--- src/rtl/serial_addsub_if.sv ---
// Handshake and operand/result bundle for the bit-serial adder/subtractor.
// The master drives operands and start; the slave returns status and results.
interface serial_addsub_if #(
    parameter int WIDTH = 8
);
    logic             start;
    logic             sub;
    logic [WIDTH-1:0] a;
    logic [WIDTH-1:0] b;
    logic             busy;
    logic             done;
    logic [WIDTH-1:0] result;
    logic             carry;
    logic             overflow;

    modport master (
        output start, sub, a, b,
        input  busy, done, result, carry, overflow
    );

    modport slave (
        input  start, sub, a, b,
        output busy, done, result, carry, overflow
    );
endinterface

--- src/rtl/serial_addsub.sv ---
// Bit-serial N-bit adder/subtractor: one full-adder stage plus a carry
// flip-flop, LSB first, parallel result with carry-out and signed overflow.
module serial_addsub #(
    parameter int WIDTH = 8
) (
    input logic           clk,
    input logic           rst,
    serial_addsub_if.slave bus
);
    localparam int CW = $clog2(WIDTH) + 1;

    typedef enum logic [1:0] {
        IDLE,
        SHIFT,
        DONE
    } state_t;

    state_t           state_q, state_d;
    logic [WIDTH-1:0] opa_q, opa_d;
    logic [WIDTH-1:0] opb_q, opb_d;
    logic [WIDTH-1:0] acc_q, acc_d;
    logic             c_q, c_d;
    logic [CW-1:0]    cnt_q, cnt_d;
    logic             ovf_q, ovf_d;
    logic [WIDTH-1:0] result_q, result_d;
    logic             carry_q, carry_d;
    logic             overflow_q, overflow_d;
    logic             done_q, done_d;

    logic             fa_s;
    logic             fa_co;
    logic             last_bit;

    // Single full-adder stage fed from the operand LSBs and the carry flop.
    always_comb begin
        fa_s  = opa_q[0] ^ opb_q[0] ^ c_q;
        fa_co = (opa_q[0] & opb_q[0]) |
                (opa_q[0] & c_q) |
                (opb_q[0] & c_q);
    end

    assign last_bit = (cnt_q == CW'(WIDTH - 1));

    always_comb begin
        state_d    = state_q;
        opa_d      = opa_q;
        opb_d      = opb_q;
        acc_d      = acc_q;
        c_d        = c_q;
        cnt_d      = cnt_q;
        ovf_d      = ovf_q;
        result_d   = result_q;
        carry_d    = carry_q;
        overflow_d = overflow_q;
        done_d     = 1'b0;

        unique case (state_q)
            IDLE: begin
                if (bus.start) begin
                    opa_d   = bus.a;
                    // Subtraction is a + ~b + 1; the +1 enters as carry-in.
                    opb_d   = bus.sub ? ~bus.b : bus.b;
                    c_d     = bus.sub;
                    cnt_d   = '0;
                    state_d = SHIFT;
                end
            end
            SHIFT: begin
                opa_d = {1'b0, opa_q[WIDTH-1:1]};
                opb_d = {1'b0, opb_q[WIDTH-1:1]};
                acc_d = {fa_s, acc_q[WIDTH-1:1]};
                c_d   = fa_co;
                cnt_d = cnt_q + CW'(1);
                if (last_bit) begin
                    ovf_d   = c_q ^ fa_co;
                    state_d = DONE;
                end
            end
            DONE: begin
                result_d   = acc_q;
                carry_d    = c_q;
                overflow_d = ovf_q;
                done_d     = 1'b1;
                state_d    = IDLE;
            end
            default: begin
                state_d = IDLE;
            end
        endcase
    end

    always_ff @(posedge clk) begin
        if (rst) begin
            state_q    <= IDLE;
            opa_q      <= '0;
            opb_q      <= '0;
            acc_q      <= '0;
            c_q        <= 1'b0;
            cnt_q      <= '0;
            ovf_q      <= 1'b0;
            result_q   <= '0;
            carry_q    <= 1'b0;
            overflow_q <= 1'b0;
            done_q     <= 1'b0;
        end else begin
            state_q    <= state_d;
            opa_q      <= opa_d;
            opb_q      <= opb_d;
            acc_q      <= acc_d;
            c_q        <= c_d;
            cnt_q      <= cnt_d;
            ovf_q      <= ovf_d;
            result_q   <= result_d;
            carry_q    <= carry_d;
            overflow_q <= overflow_d;
            done_q     <= done_d;
        end
    end

    assign bus.busy     = (state_q != IDLE);
    assign bus.done     = done_q;
    assign bus.result   = result_q;
    assign bus.carry    = carry_q;
    assign bus.overflow = overflow_q;
endmodule

--- src/flat_wrapper.sv ---
// flat-port wrapper written by rule: the top's interface ports become plain ports
module serial_addsub_flat 
#(
    parameter int WIDTH = 8
)
  (clk, rst, bus_start, bus_sub, bus_a, bus_b, bus_busy, bus_done, bus_result, bus_carry, bus_overflow);
  serial_addsub_if #(.WIDTH(WIDTH)) bus_i ();
  input logic clk;
  input logic rst;
  input wire logic [$bits(bus_i.start)-1:0] bus_start;
  input wire logic [$bits(bus_i.sub)-1:0] bus_sub;
  input wire logic [$bits(bus_i.a)-1:0] bus_a;
  input wire logic [$bits(bus_i.b)-1:0] bus_b;
  output wire logic [$bits(bus_i.busy)-1:0] bus_busy;
  output wire logic [$bits(bus_i.done)-1:0] bus_done;
  output wire logic [$bits(bus_i.result)-1:0] bus_result;
  output wire logic [$bits(bus_i.carry)-1:0] bus_carry;
  output wire logic [$bits(bus_i.overflow)-1:0] bus_overflow;
  assign bus_i.start = bus_start;
  assign bus_i.sub = bus_sub;
  assign bus_i.a = bus_a;
  assign bus_i.b = bus_b;
  assign bus_busy = bus_i.busy;
  assign bus_done = bus_i.done;
  assign bus_result = bus_i.result;
  assign bus_carry = bus_i.carry;
  assign bus_overflow = bus_i.overflow;
  serial_addsub #(.WIDTH(WIDTH)) u_core (.clk(clk), .rst(rst), .bus(bus_i));
endmodule
--- config.mk ---
export PLATFORM = asap7
export DESIGN_NAME = serial_addsub_flat
export DESIGN_NICKNAME = d
export VERILOG_FILES = /design/src/rtl/serial_addsub_if.sv /design/src/rtl/serial_addsub.sv /design/src/flat_wrapper.sv
export SDC_FILE = /design/constraint.sdc
export NUM_CORES = 1
export LEC_CHECK = 0
export ABC_AREA = 1
export ABC_CLOCK_PERIOD_IN_PS = 415
export BUFFER_PORTS_ARGS = -buffer_cell BUFx2_ASAP7_75t_R
export CORE_ASPECT_RATIO = 0.7
export CORE_MARGIN = 1
export CORE_UTILIZATION = 42
export CORNER = WC
export DETAILED_ROUTE_END_ITERATION = 7
export GPL_TIMING_DRIVEN = 0
export PLACE_DENSITY = 0.65
export SYNTH_ARGS = -nofsm -noshare
export SYNTH_HDL_FRONTEND = slang
export SYNTH_SLANG_ARGS = --single-unit
--- constraint.sdc ---
# times in ps, capacitances in fF
create_clock -name clk -period 415 [get_ports clk]
set_input_delay 0 -clock clk [delete_from_list [all_inputs] [get_ports clk]]
set_output_delay 0 -clock clk [all_outputs]
set_load 2 [all_outputs]
Yosys cells after proc, flatten, opt, wreduce, memory -nomap -nowiden:

Index checks and enable logic that the tools add are counted.

* output and inout bits: 12
* register bits after elaboration: 43
* input port bits: 20

* reduce and logical (&&, ||, !) cells: 6
* equal/unequal tests: 5
* bitwise logic cells: 9
* add/sub/neg operators: 1
* multiplexer cells: 13

Operators with widths (count)
* 8-bit one-hot mux with 2 select lines: 2
* 8-bit two-way mux: 3
* 8-bit NOT: 1
* 4-bit one-hot mux with 2 select lines: 1
* 2-bit AND reduction: 3
* 4-bit by 1-bit adder with 4-bit output, second input constant: 1
* 4-bit by 3-bit equality test with 1-bit output, second input constant: 1
* 2-bit two-way mux: 2
* 4-bit two-way mux: 1
* 2-bit one-hot mux with 2 select lines: 1
* 2-bit nonzero test: 2
* 1-bit bitwise AND: 3
* 1-bit bitwise XOR: 3
* 2-bit by 1-bit equality test with 1-bit output, second input constant: 1
* 2-bit equality test, second input constant: 1
* 2-bit zero test: 1
* 1-bit two-way mux: 2
* 2-bit by 1-bit != test with 1-bit output, second input constant: 1
* 2-bit != test, second input constant: 1
* 1-bit OR: 2
* 1-bit one-hot mux with 2 select lines: 1

Depth between registers and ports, before layout:

Gate-level depths: netlist of the first run.

* depth in word-level cells: 4
* depth in mapped cells: 6
* gate-level depth less buffers: 5

Worst setup path before layout of the first run:

Ideal clock, no wire load.

* path kind: flip-flop to flip-flop
* start: reg u_core.state_q[0]
* end: reg u_core.opb_q[2]
* path slack: 84.9 ps
* stages on the path, launching flop included: 7
* required time: 385.0 ps
* arrival time: 300.1 ps
* buffers on the path: 1
* path through: DFFHQNx1 INVx2 NAND2x2 NAND2x2 BUFx4f OAI21x1 AOI21x1

* longest elaborated chain between the ends: 3
* elaborated cells between the ends (all ways): 6

RTL lines
* start: declaration: RTL line serial_addsub.sv:18 `state_t state_q, state_d;`
* start signal: assignment: RTL line serial_addsub.sv:106 `state_q <= state_d;`
* 2-bit by 1-bit equality test with 1-bit output or 2-bit zero test (tied branches): RTL line serial_addsub.sv:57 `unique case (state_q)`
* 2-bit nonzero test (no line) or 2-bit != test (tied branches)
* 2-bit AND reduction (no line)
* end signal: assignment: RTL line serial_addsub.sv:108 `opb_q <= opb_d;`
* end: declaration: RTL line serial_addsub.sv:20 `logic [WIDTH-1:0] opb_q, opb_d;`

Several ways; a longest one is shown, not always the timed one.
A chain may end at the register's enable or synchronous reset.

Worst setup path in the final report of the first run:

* start: reg u_core.state_q[0]
* end: reg u_core.opa_q[5]

* longest elaborated chain between the ends: 3
* elaborated cells between the ends (all ways): 6

RTL lines
* 2-bit by 1-bit equality test with 1-bit output or 2-bit zero test (tied branches): RTL line serial_addsub.sv:57
* 2-bit nonzero test (no line) or 2-bit != test (tied branches)
* 2-bit AND reduction (no line)
* end signal: assignment: RTL line serial_addsub.sv:107 `opa_q <= opa_d;`
* end: declaration: RTL line serial_addsub.sv:19 `logic [WIDTH-1:0] opa_q, opa_d;`

Several ways; a longest one is shown, not always the timed one.

==> results.cfg, run 1 <==
[place]
dpl.cell_count = 331
io_buffers = 29
post-place-ws_ps = 57.53
gp_congestion = 0.5163
dp_hpwl_um = 416.2

[synth]
yosys_register_bits = 43
synth_common_cells = DFFHQNx1 (43), INVx1 (42), AOI21x1 (30)
synthArstFlopShare = 0
synthXorXnorAreaFrac = 0.04525
synthSimpleGateAreaFrac = 0.1421
synth_comb_area_leader = compound AO/OA/AOI/OAI gates
synthCells = 250
yosysWarningCount = 1
synthesis.nets = 271
synth_top_area_cell = DFFHQNx1
synth_top_area_frac = 0.3931
ys_types = 23
netlist_area_um2 = 31.90
synth_area_per_cell_um2 = 0.1276
synthFlopType = DFFHQNx1
synth_area_leaders = DFFHQNx1 (39%), AOI21x1 (11%), OAI21x1 (6.6%), INVx1 (5.8%), OA21x2 (5.4%)
synth_compound_area_frac = 0.3058
synth_most_common_cell = DFFHQNx1
yosys.area_share.adder = 0.006399
ys_seq_area_frac = 0.3931

[power]
powerDensity_mw_per_mm2 = 5437
p_leak_nw = 457.8
ir_drop_uv = 2766

[worst_setup_path]
cp-end-kind = flop
path_buf_inv = 3
slowest_delay_ps = 124
r2r_cells = 6
r2r_setup_slack_ps = 31
crit_chain = INVx2 -> NAND2x2 -> BUFx2 -> AOI21x1 -> BUFx2 -> AOI21x1
crit_path_end = u_core.opa_q[5]
crit_type = reg -> reg
r2r-start = u_core.state_q[0]
path_max_fanout = 10
cp.required_ps = 478
crit_cells = 6
r2r-end = u_core.opa_q[5]
startpoint = u_core.state_q[0]
slowest_stage = DFFHQNx1
cp-start-kind = flop
cp_top_family = buffers and inverters
crit_arrival_ps = 447

[die]
die_h_um = 9.291
rows = 26
dieArea_um2 = 115.4
die_w_um = 12.42
core_um2 = 72.78
ios = 32
start_util = 0.4383

[clocking]
clk_latency_ps = 85
cts.sinks = 43
numCtsBuffers = 5
cts_tree = done
cts_root_buffer = BUFx2
cts_setup_buffers = 0
h-tree-depth = 2
cts_buffer_depth = 2
clk_pin_slew_ps = 64

[route]
wl_um = 586
first_pass_iters = 2
vias = 2279
ant_nets = 0
drt_iter0_markers = 47
wl_per_cell_um = 1.542
vias_per_cell = 5.997
drc = 0

[outcome]
run_status = completed

[sta]
setup_slack_ps = 30.63
rsz0062_at_grt = no
slew_headroom = 0.6990
whs_ps = 3.886
fmax_mhz = 2602
worstMarginPinSlew_ps = 96.32
hold_viol = 0
slew_viol_final = 0
fin_crit_sh = 0.9262
finalSetupTns_ps = 0
skew_ps = 10.52
min_period_ps = 384.4
setup_viol = 0

[global_route]
grt_pass1_wl_um = 967
gr-total-overflow = 0
grt_pass1_vias = 2149
grt_max_degree = 15
grt_use_total = 0.06460

[final_layout]
drive_gt1_frac = 0.3902
final_nets = 348
antennaDiodeCount = 0
area_growth_pct = 23.72
fin_cells = 380
post-route-util = 0.5423
fillers = 389

[min_path]
holdCritPathClass = in -> reg

[run]
drv_cap = 0
-- worst reg2reg max path: stages, from the launching register on --
cell and delay, ps:
DFFHQNx1 124, INVx2 34, NAND2x2 52, BUFx2 77, AOI21x1 25, BUFx2 34
AOI21x1 18
-- what timing repair did --
action / CTS / global route
resized for setup: 0 / 0
hold buffers: 37 / 4
hold endpoints to repair: 29 / 4
-- sequential cells by signal, indices dropped and copies added, names as in the netlist --
register and cells:
u_core.acc_q 8, u_core.bus.carry 1, u_core.bus.done 1, u_core.bus.overflow 1, u_core.bus.result 8, u_core.c_q 1
u_core.cnt_q 4, u_core.opa_q 8, u_core.opb_q 8, u_core.ovf_q 1, u_core.state_q 2
-- metal layers --
metal	vias to the layer above	track usage	wire, um
M7	-	0	0
M6	0	0	0
M5	0	0.02099	23
M4	25	0.02204	45
M3	87	0.1097	240
M2	1210	0.1647	277
M1	957	-	-
-- cell type report --
| type | instances | area, um2 | area share |
|---|---|---|---|
| buffer | 17 | 1.473 | 0.03731 |
| tap | 52 | 1.516 | 0.03842 |
| sequential | 43 | 12.54 | 0.3177 |
| timing repair buffer | 70 | 5.103 | 0.1293 |
| clock buffer | 6 | 0.8019 | 0.02032 |
| multi-input combinational | 146 | 15.94 | 0.4038 |
| inverter | 44 | 1.954 | 0.04950 |
| clock inverter | 2 | 0.1458 | 0.003694 |
-- how the worst min path moves through the flow --
stage                                  to  cells past startpoint  slack, ps     start
after global placement    u_core.cnt_q[3]                      2         35       rst
after CTS                 u_core.opb_q[3]                      5        0.2  bus_b[3]
after floorplan           u_core.opa_q[4]                      2         12  bus_a[4]
after detailed placement  u_core.cnt_q[3]                      2         35       rst
after global routing      u_core.opb_q[0]                      5          1  bus_b[0]
final                     u_core.opb_q[1]                      5          4  bus_b[1]
-- cell usage in the layout, fill, tap and decap left out, drive strengths merged --
cell / netlist / layout
BUF: 17 / 93
INV: 44 / 46
DFFHQN: 43 / 43
AOI21: 30 / 30
OAI21: 18 / 18
OA21: 17 / 17
NOR2: 17 / 17
AO21: 14 / 14
AND3: 11 / 11
OR3: 10 / 10
XOR2: 9 / 9
NAND2: 8 / 8
OAI22: 7 / 7
AND2: 2 / 2
NAND3: 1 / 1
AOI211: 1 / 1
FA: 1 / 1
-- through the flow --
step	power, mW	instance area [um2]
floorplan	0.1424	31.90
global placement	0.1487	35.53
detailed placement	0.1489	35.53
CTS	0.2148	39.18
global route	0.2211	39.47
finish	0.2146	39.47
-- logic make-up (layout without fill, tap and decap cells) --
group / count (synthesis) / in the layout
buf+inv: 61 / 139
compound gates: 87 / 87
fa+ha+maj: 1 / 1
xor+xnor: 9 / 9
flops: 43 / 43
simple gates: 49 / 49
-- where the power goes --
part	internal, mW	switching, mW
clock network	0.0304	0.0336
logic	0.0208	0.0241
registers	0.103	0.00264
total	0.154	0.0604
Note: power is estimated with default switching activity, not from simulation.
==> run 2, diff against run 1 <==
--- a/config.mk
+++ b/config.mk
@@ -6,7 +6,7 @@
 export NUM_CORES = 1
 export LEC_CHECK = 0
 export ABC_AREA = 1
-export ABC_CLOCK_PERIOD_IN_PS = 415
+export ABC_CLOCK_PERIOD_IN_PS = 390
 export BUFFER_PORTS_ARGS = -buffer_cell BUFx2_ASAP7_75t_R
 export CORE_ASPECT_RATIO = 0.7
 export CORE_MARGIN = 1
==> constraint.sdc (replaced) <==
# times in ps, capacitances in fF
create_clock -name clk -period 390 [get_ports clk]
set_input_delay 0 -clock clk [delete_from_list [all_inputs] [get_ports clk]]
set_output_delay 0 -clock clk [all_outputs]
set_load 2 [all_outputs]
==> run 2 against run 1 <==
Combinational power is 6.6% higher. Power is 6.6% higher. Routed wire length decreased by 0.51%. Sequential power is 7% higher. Sequential cell count unchanged. Clock skew fell by 0.21 ps. Non-clock buffer count rose by 1. Core utilization is 0.12 points higher. Hold slack about the same. Count of clock-buffer cells in the layout unchanged. Fmax is 3.4% higher. Critical path type unchanged. Critical endpoint is now u_core.opa_q[6]. Highest routed layer unchanged.
==> results.cfg, run 2 (synthesized netlist as in run 1, its figures left out) <==
[run]
drv_cap = 0

[worst_setup_path]
r2r_setup_slack_ps = 18
cp-end-kind = flop
path_max_fanout = 10
cp-start-kind = flop
r2r_cells = 7
r2r-end = u_core.opa_q[6]
crit_type = reg -> reg
r2r-start = u_core.state_q[0]
crit_arrival_ps = 434
cp.required_ps = 452

[route]
wl_um = 583
drt_iter0_markers = 45
wl_per_cell_um = 1.530
wl_m2_um = 274
vias_per_cell = 5.992
dr_wl_m3_um = 246
ant_nets = 0
routed-wl-m4_um = 40
vias = 2283
first_pass_iters = 3
drc = 0

[clocking]
h-tree-depth = 2
clk_latency_ps = 85
cts.sinks = 43
cts_root_buffer = BUFx2
numCtsBuffers = 5
cts_tree = done
cts_buffer_depth = 2
clk_pin_slew_ps = 65

[sta]
finalSetupTns_ps = 0
min_period_ps = 371.6
slew_viol_final = 0
rsz0062_at_grt = no
skew_ps = 10.32
fin_crit_sh = 0.9528
setup_viol = 0
slew_headroom = 0.7017
worstMarginPinSlew_ps = 95.47
fmax_mhz = 2691
hold_viol = 0

[die]
die_w_um = 12.42
core_um2 = 72.78
rows = 26
ios = 32
start_util = 0.4383
dieArea_um2 = 115.4
die_h_um = 9.291

[global_route]
grt_use_total = 0.06467
grt_max_degree = 15
grt_pass1_wl_um = 969
gr-total-overflow = 0
grt_pass1_vias = 2152

[final_layout]
final_nets = 349
area_growth_pct = 23.99
antennaDiodeCount = 0
mostFrequentLayoutCell = BUFx2
stdcell_area_um2 = 39.56
final_cell_mix = BUFx2 (84), DFFHQNx1 (43), INVx1 (42), AOI21x1 (30), OAI21x1 (18)
drive_gt1_frac = 0.3921
fillers = 385

[outcome]
run_status = completed

[place]
io_buffers = 29
gp_congestion = 0.5163
placed_area_um2 = 35.53
dp_hpwl_um = 416.2

[power]
p_leak_nw = 459.2
powerDensity_mw_per_mm2 = 5783
ir_drop_uv = 2951

[min_path]
hp-start = bus_b[1]
hold_end = u_core.opb_q[1]
min_delay_path_depth = 5
holdCritPathClass = in -> reg
==> run 2: cell count changes in the layout (fill, tap and decap cells not counted) <==
cell / before / now
BUFx3: 4 / 5
==> run 2: metrics by stage <==
stage          power [mW]  worst slack [ps]  hold slack [ps]  utilization  cells
2_1_floorplan      0.1515             59.92            12.12            -    250
3_3_place_gp       0.1582             34.82            34.89       0.4882    331
3_5_place_dp       0.1584             32.53            35.12       0.4882    331
4_1_cts            0.2284             8.720           0.1750       0.5383    376
5_1_grt            0.2354             3.071            1.517       0.5435    381
6_report           0.2288             18.42            3.841       0.5435    381
==> run 2: routing by layer <==
layer	vias up	global-route usage	part of all wire
M7	-	0	0
M1	959	-	-
M4	25	0.02204	0.069
M2	1216	0.1653	0.47
M6	0	0	0
M5	0	0.02027	0.038
M3	83	0.1100	0.42
==> run 2: how the worst max path moves through the flow <==
stage	slack, ps	from	cells after the start	end
floorplan	60	u_core.state_q[0]	6	u_core.opb_q[2]
global placement	35	u_core.state_q[0]	6	u_core.opb_q[5]
detailed placement	33	u_core.state_q[0]	6	u_core.opb_q[5]
CTS	9	u_core.state_q[0]	6	u_core.opa_q[3]
global route	3	u_core.state_q[0]	7	u_core.opa_q[4]
finish	18	u_core.state_q[0]	7	u_core.opa_q[6]
==> run 2: layout make-up <==
type                            count  area [um2]  share of cell area
Buffer                             17       1.487             0.03760
Clock buffer                        6      0.8019             0.02027
Clock inverter                      2      0.1458            0.003686
Inverter                           44       1.954             0.04939
Multi-Input combinational cell    146       15.94              0.4029
Sequential cell                    43       12.54              0.3170
Tap cell                           52       1.516             0.03833
Timing Repair Buffer               71       5.176              0.1309
==> run 2: worst max-delay path, cell delays in order, from the launching register on <==
cell and delay, ps:
DFFHQNx1 121, INVx2 36, NAND2x2 41, BUFx3 60
NOR2x1 25, AOI21x1 16, BUFx2 32, AOI21x1 17
==> run 2: power by group <==
group          leakage (nW)  switching [mW]  internal, mW
Combinational           326          0.0257        0.0222
Sequential              116         0.00278         0.109
Clock                  16.7          0.0361        0.0323
==> run 2: what timing repair did <==
action / in CTS / in global routing
setup buffers: 0 / 1
endpoints found under the setup margin: 0 / 3
gates resized for setup: 0 / 1
endpoints found under the hold margin: 29 / 4
hold buffers: 37 / 4
==> run 3, diff against run 2 <==
--- a/config.mk
+++ b/config.mk
@@ -10,11 +10,11 @@
 export BUFFER_PORTS_ARGS = -buffer_cell BUFx2_ASAP7_75t_R
 export CORE_ASPECT_RATIO = 0.7
 export CORE_MARGIN = 1
-export CORE_UTILIZATION = 42
+export CORE_UTILIZATION = 47
 export CORNER = WC
 export DETAILED_ROUTE_END_ITERATION = 7
 export GPL_TIMING_DRIVEN = 0
-export PLACE_DENSITY = 0.65
+export PLACE_DENSITY = 0.71
 export SYNTH_ARGS = -nofsm -noshare
 export SYNTH_HDL_FRONTEND = slang
 export SYNTH_SLANG_ARGS = --single-unit
==> run 3 against run 2 <==
Global-route usage up 0.51 points. Combinational power about the same. Routed wire length down 3.8%. First-iteration DRC count down 20%. Sequential cell count unchanged. Via count up 1.1%. Power down 5.4%. Clock power down 18%. Core utilization up 5.3 points. Critical path depth down 1. Count of clock-buffer cells in the layout up 1. Clock skew down 1.9 ps. Critical path type unchanged. Largest cell class unchanged.
==> results.cfg, run 3 (synthesized netlist as in run 1, its figures left out) <==
[sta]
slew_viol_final = 0
skew_ps = 8.451
whs_ps = 4.979
hold_viol = 0
fmax_mhz = 2620
setup_viol = 0
fin_crit_sh = 0.9786
rsz0062_at_grt = no
finalSetupTns_ps = 0
min_period_ps = 381.7
slew_headroom = 0.6976
worstMarginPinSlew_ps = 96.77

[clocking]
cts-resized-gates = 0
clk_latency_ps = 82
numCtsBuffers = 5
clk_pin_slew_ps = 62
cts.sinks = 43
cts_root_buffer = BUFx2
h-tree-depth = 2
cts_buffer_depth = 2
cts_tree = done
cts_setup_buffers = 0

[worst_setup_path]
slowest_delay_ps = 122
startpoint = u_core.state_q[0]
cp_top_family = buffers and inverters
r2r-end = u_core.opa_q[6]
cp-end-kind = flop
r2r-start = u_core.state_q[0]
cp-start-kind = flop
path_max_fanout = 10
crit_cells = 6
r2r_cells = 6
r2r_setup_slack_ps = 8
crit_arrival_ps = 442
crit_chain = INVx2 -> NAND2x2 -> BUFx2 -> AOI21x1 -> BUFx2 -> AOI21x1
crit_type = reg -> reg
slowest_stage = DFFHQNx1
cp.required_ps = 450
path_buf_inv = 3
crit_path_end = u_core.opa_q[6]

[die]
die_w_um = 11.85
ios = 32
start_util = 0.4835
die_h_um = 8.893
core_um2 = 65.97
dieArea_um2 = 105.4
rows = 25

[final_layout]
final_cell_mix = BUFx2 (86), DFFHQNx1 (43), INVx1 (42), AOI21x1 (30), OAI21x1 (18)
fin_cells = 380
area_growth_pct = 23.40
mostFrequentLayoutCell = BUFx2
drive_gt1_frac = 0.3939
post-route-util = 0.5967
final_nets = 350
antennaDiodeCount = 0

[power]
powerDensity_mw_per_mm2 = 5496
ir_drop_uv = 1873
p_leak_nw = 454.8

[min_path]
min_delay_path_depth = 5
holdCritPathClass = in -> reg
hp-start = bus_b[1]

[global_route]
grt_max_degree = 14
gr-total-overflow = 0
grt_use_total = 0.06981
grt_pass1_wl_um = 926
grt_pass1_vias = 2111

[route]
drc = 0
dr_wl_m3_um = 245
vias_per_cell = 6.074
routed-wl-m4_um = 43
wl_per_cell_um = 1.476
wl_um = 561
ant_nets = 0
drt_iter0_markers = 36
first_pass_iters = 4
vias = 2308
wl_m2_um = 250

[outcome]
run_status = completed

[run]
drv_cap = 0

[place]
io_buffers = 29
dpl.cell_count = 329
dp_hpwl_um = 404.1
gp_congestion = 0.5093
run 3: routing by layer:
layer | up-vias | share of wire | GRT usage
M7 | - | 0 | 0
M6 | 0 | 0 | 0
M5 | 0 | 0.037 | 0.02245
M4 | 28 | 0.077 | 0.02285
M3 | 92 | 0.44 | 0.1272
M2 | 1227 | 0.45 | 0.1689
M1 | 961 | - | -
run 3: worst reg2reg max path, stage by stage (launching register included):
cell and delay, ps:
DFFHQNx1 122, INVx2 35, NAND2x2 53, BUFx2 75, AOI21x1 26, BUFx2 33
AOI21x1 17
run 3: final cells by class:
type	instances	area, um2
Sequential cell	43	12.54
Multi-Input combinational cell	146	15.94
Clock inverter	1	0.07290
Inverter	44	1.954
Buffer	17	1.473
Timing Repair Buffer	72	5.249
Tap cell	50	1.458
Clock buffer	7	0.6853
Fill cell	374	26.61
run 3: worst min path at each step:
stage	end	slack (ps)
floorplan	u_core.opa_q[4]	12
global placement	u_core.cnt_q[3]	34
detailed placement	u_core.cnt_q[3]	36
CTS	u_core.opb_q[3]	0.02
global route	u_core.opb_q[7]	0.3
finish	u_core.opb_q[1]	5
run 3: per-stage QoR:
stage                     power (mW)  area (um2)  worst slack (ps)
after floorplan               0.1515       31.90             59.92
after global placement        0.1580       35.47             36.47
after detailed placement      0.1583       35.47             33.71
after CTS                     0.2164       38.93             10.49
after global routing          0.2232       39.37             1.465
final                         0.2164       39.37             8.331
run 3: report_power, final:
part	internal, mW	switching (mW)	leakage [nW]
clock	0.0233	0.0330	11.9
combinational	0.0223	0.0254	327
sequential	0.109	0.00282	116
run 3: timing repair:
| action | CTS | global route |
|---|---|---|
| endpoints found under the hold margin | 25 | 6 |
| setup endpoints to repair | 0 | 0 |
| hold buffers | 37 | 6 |
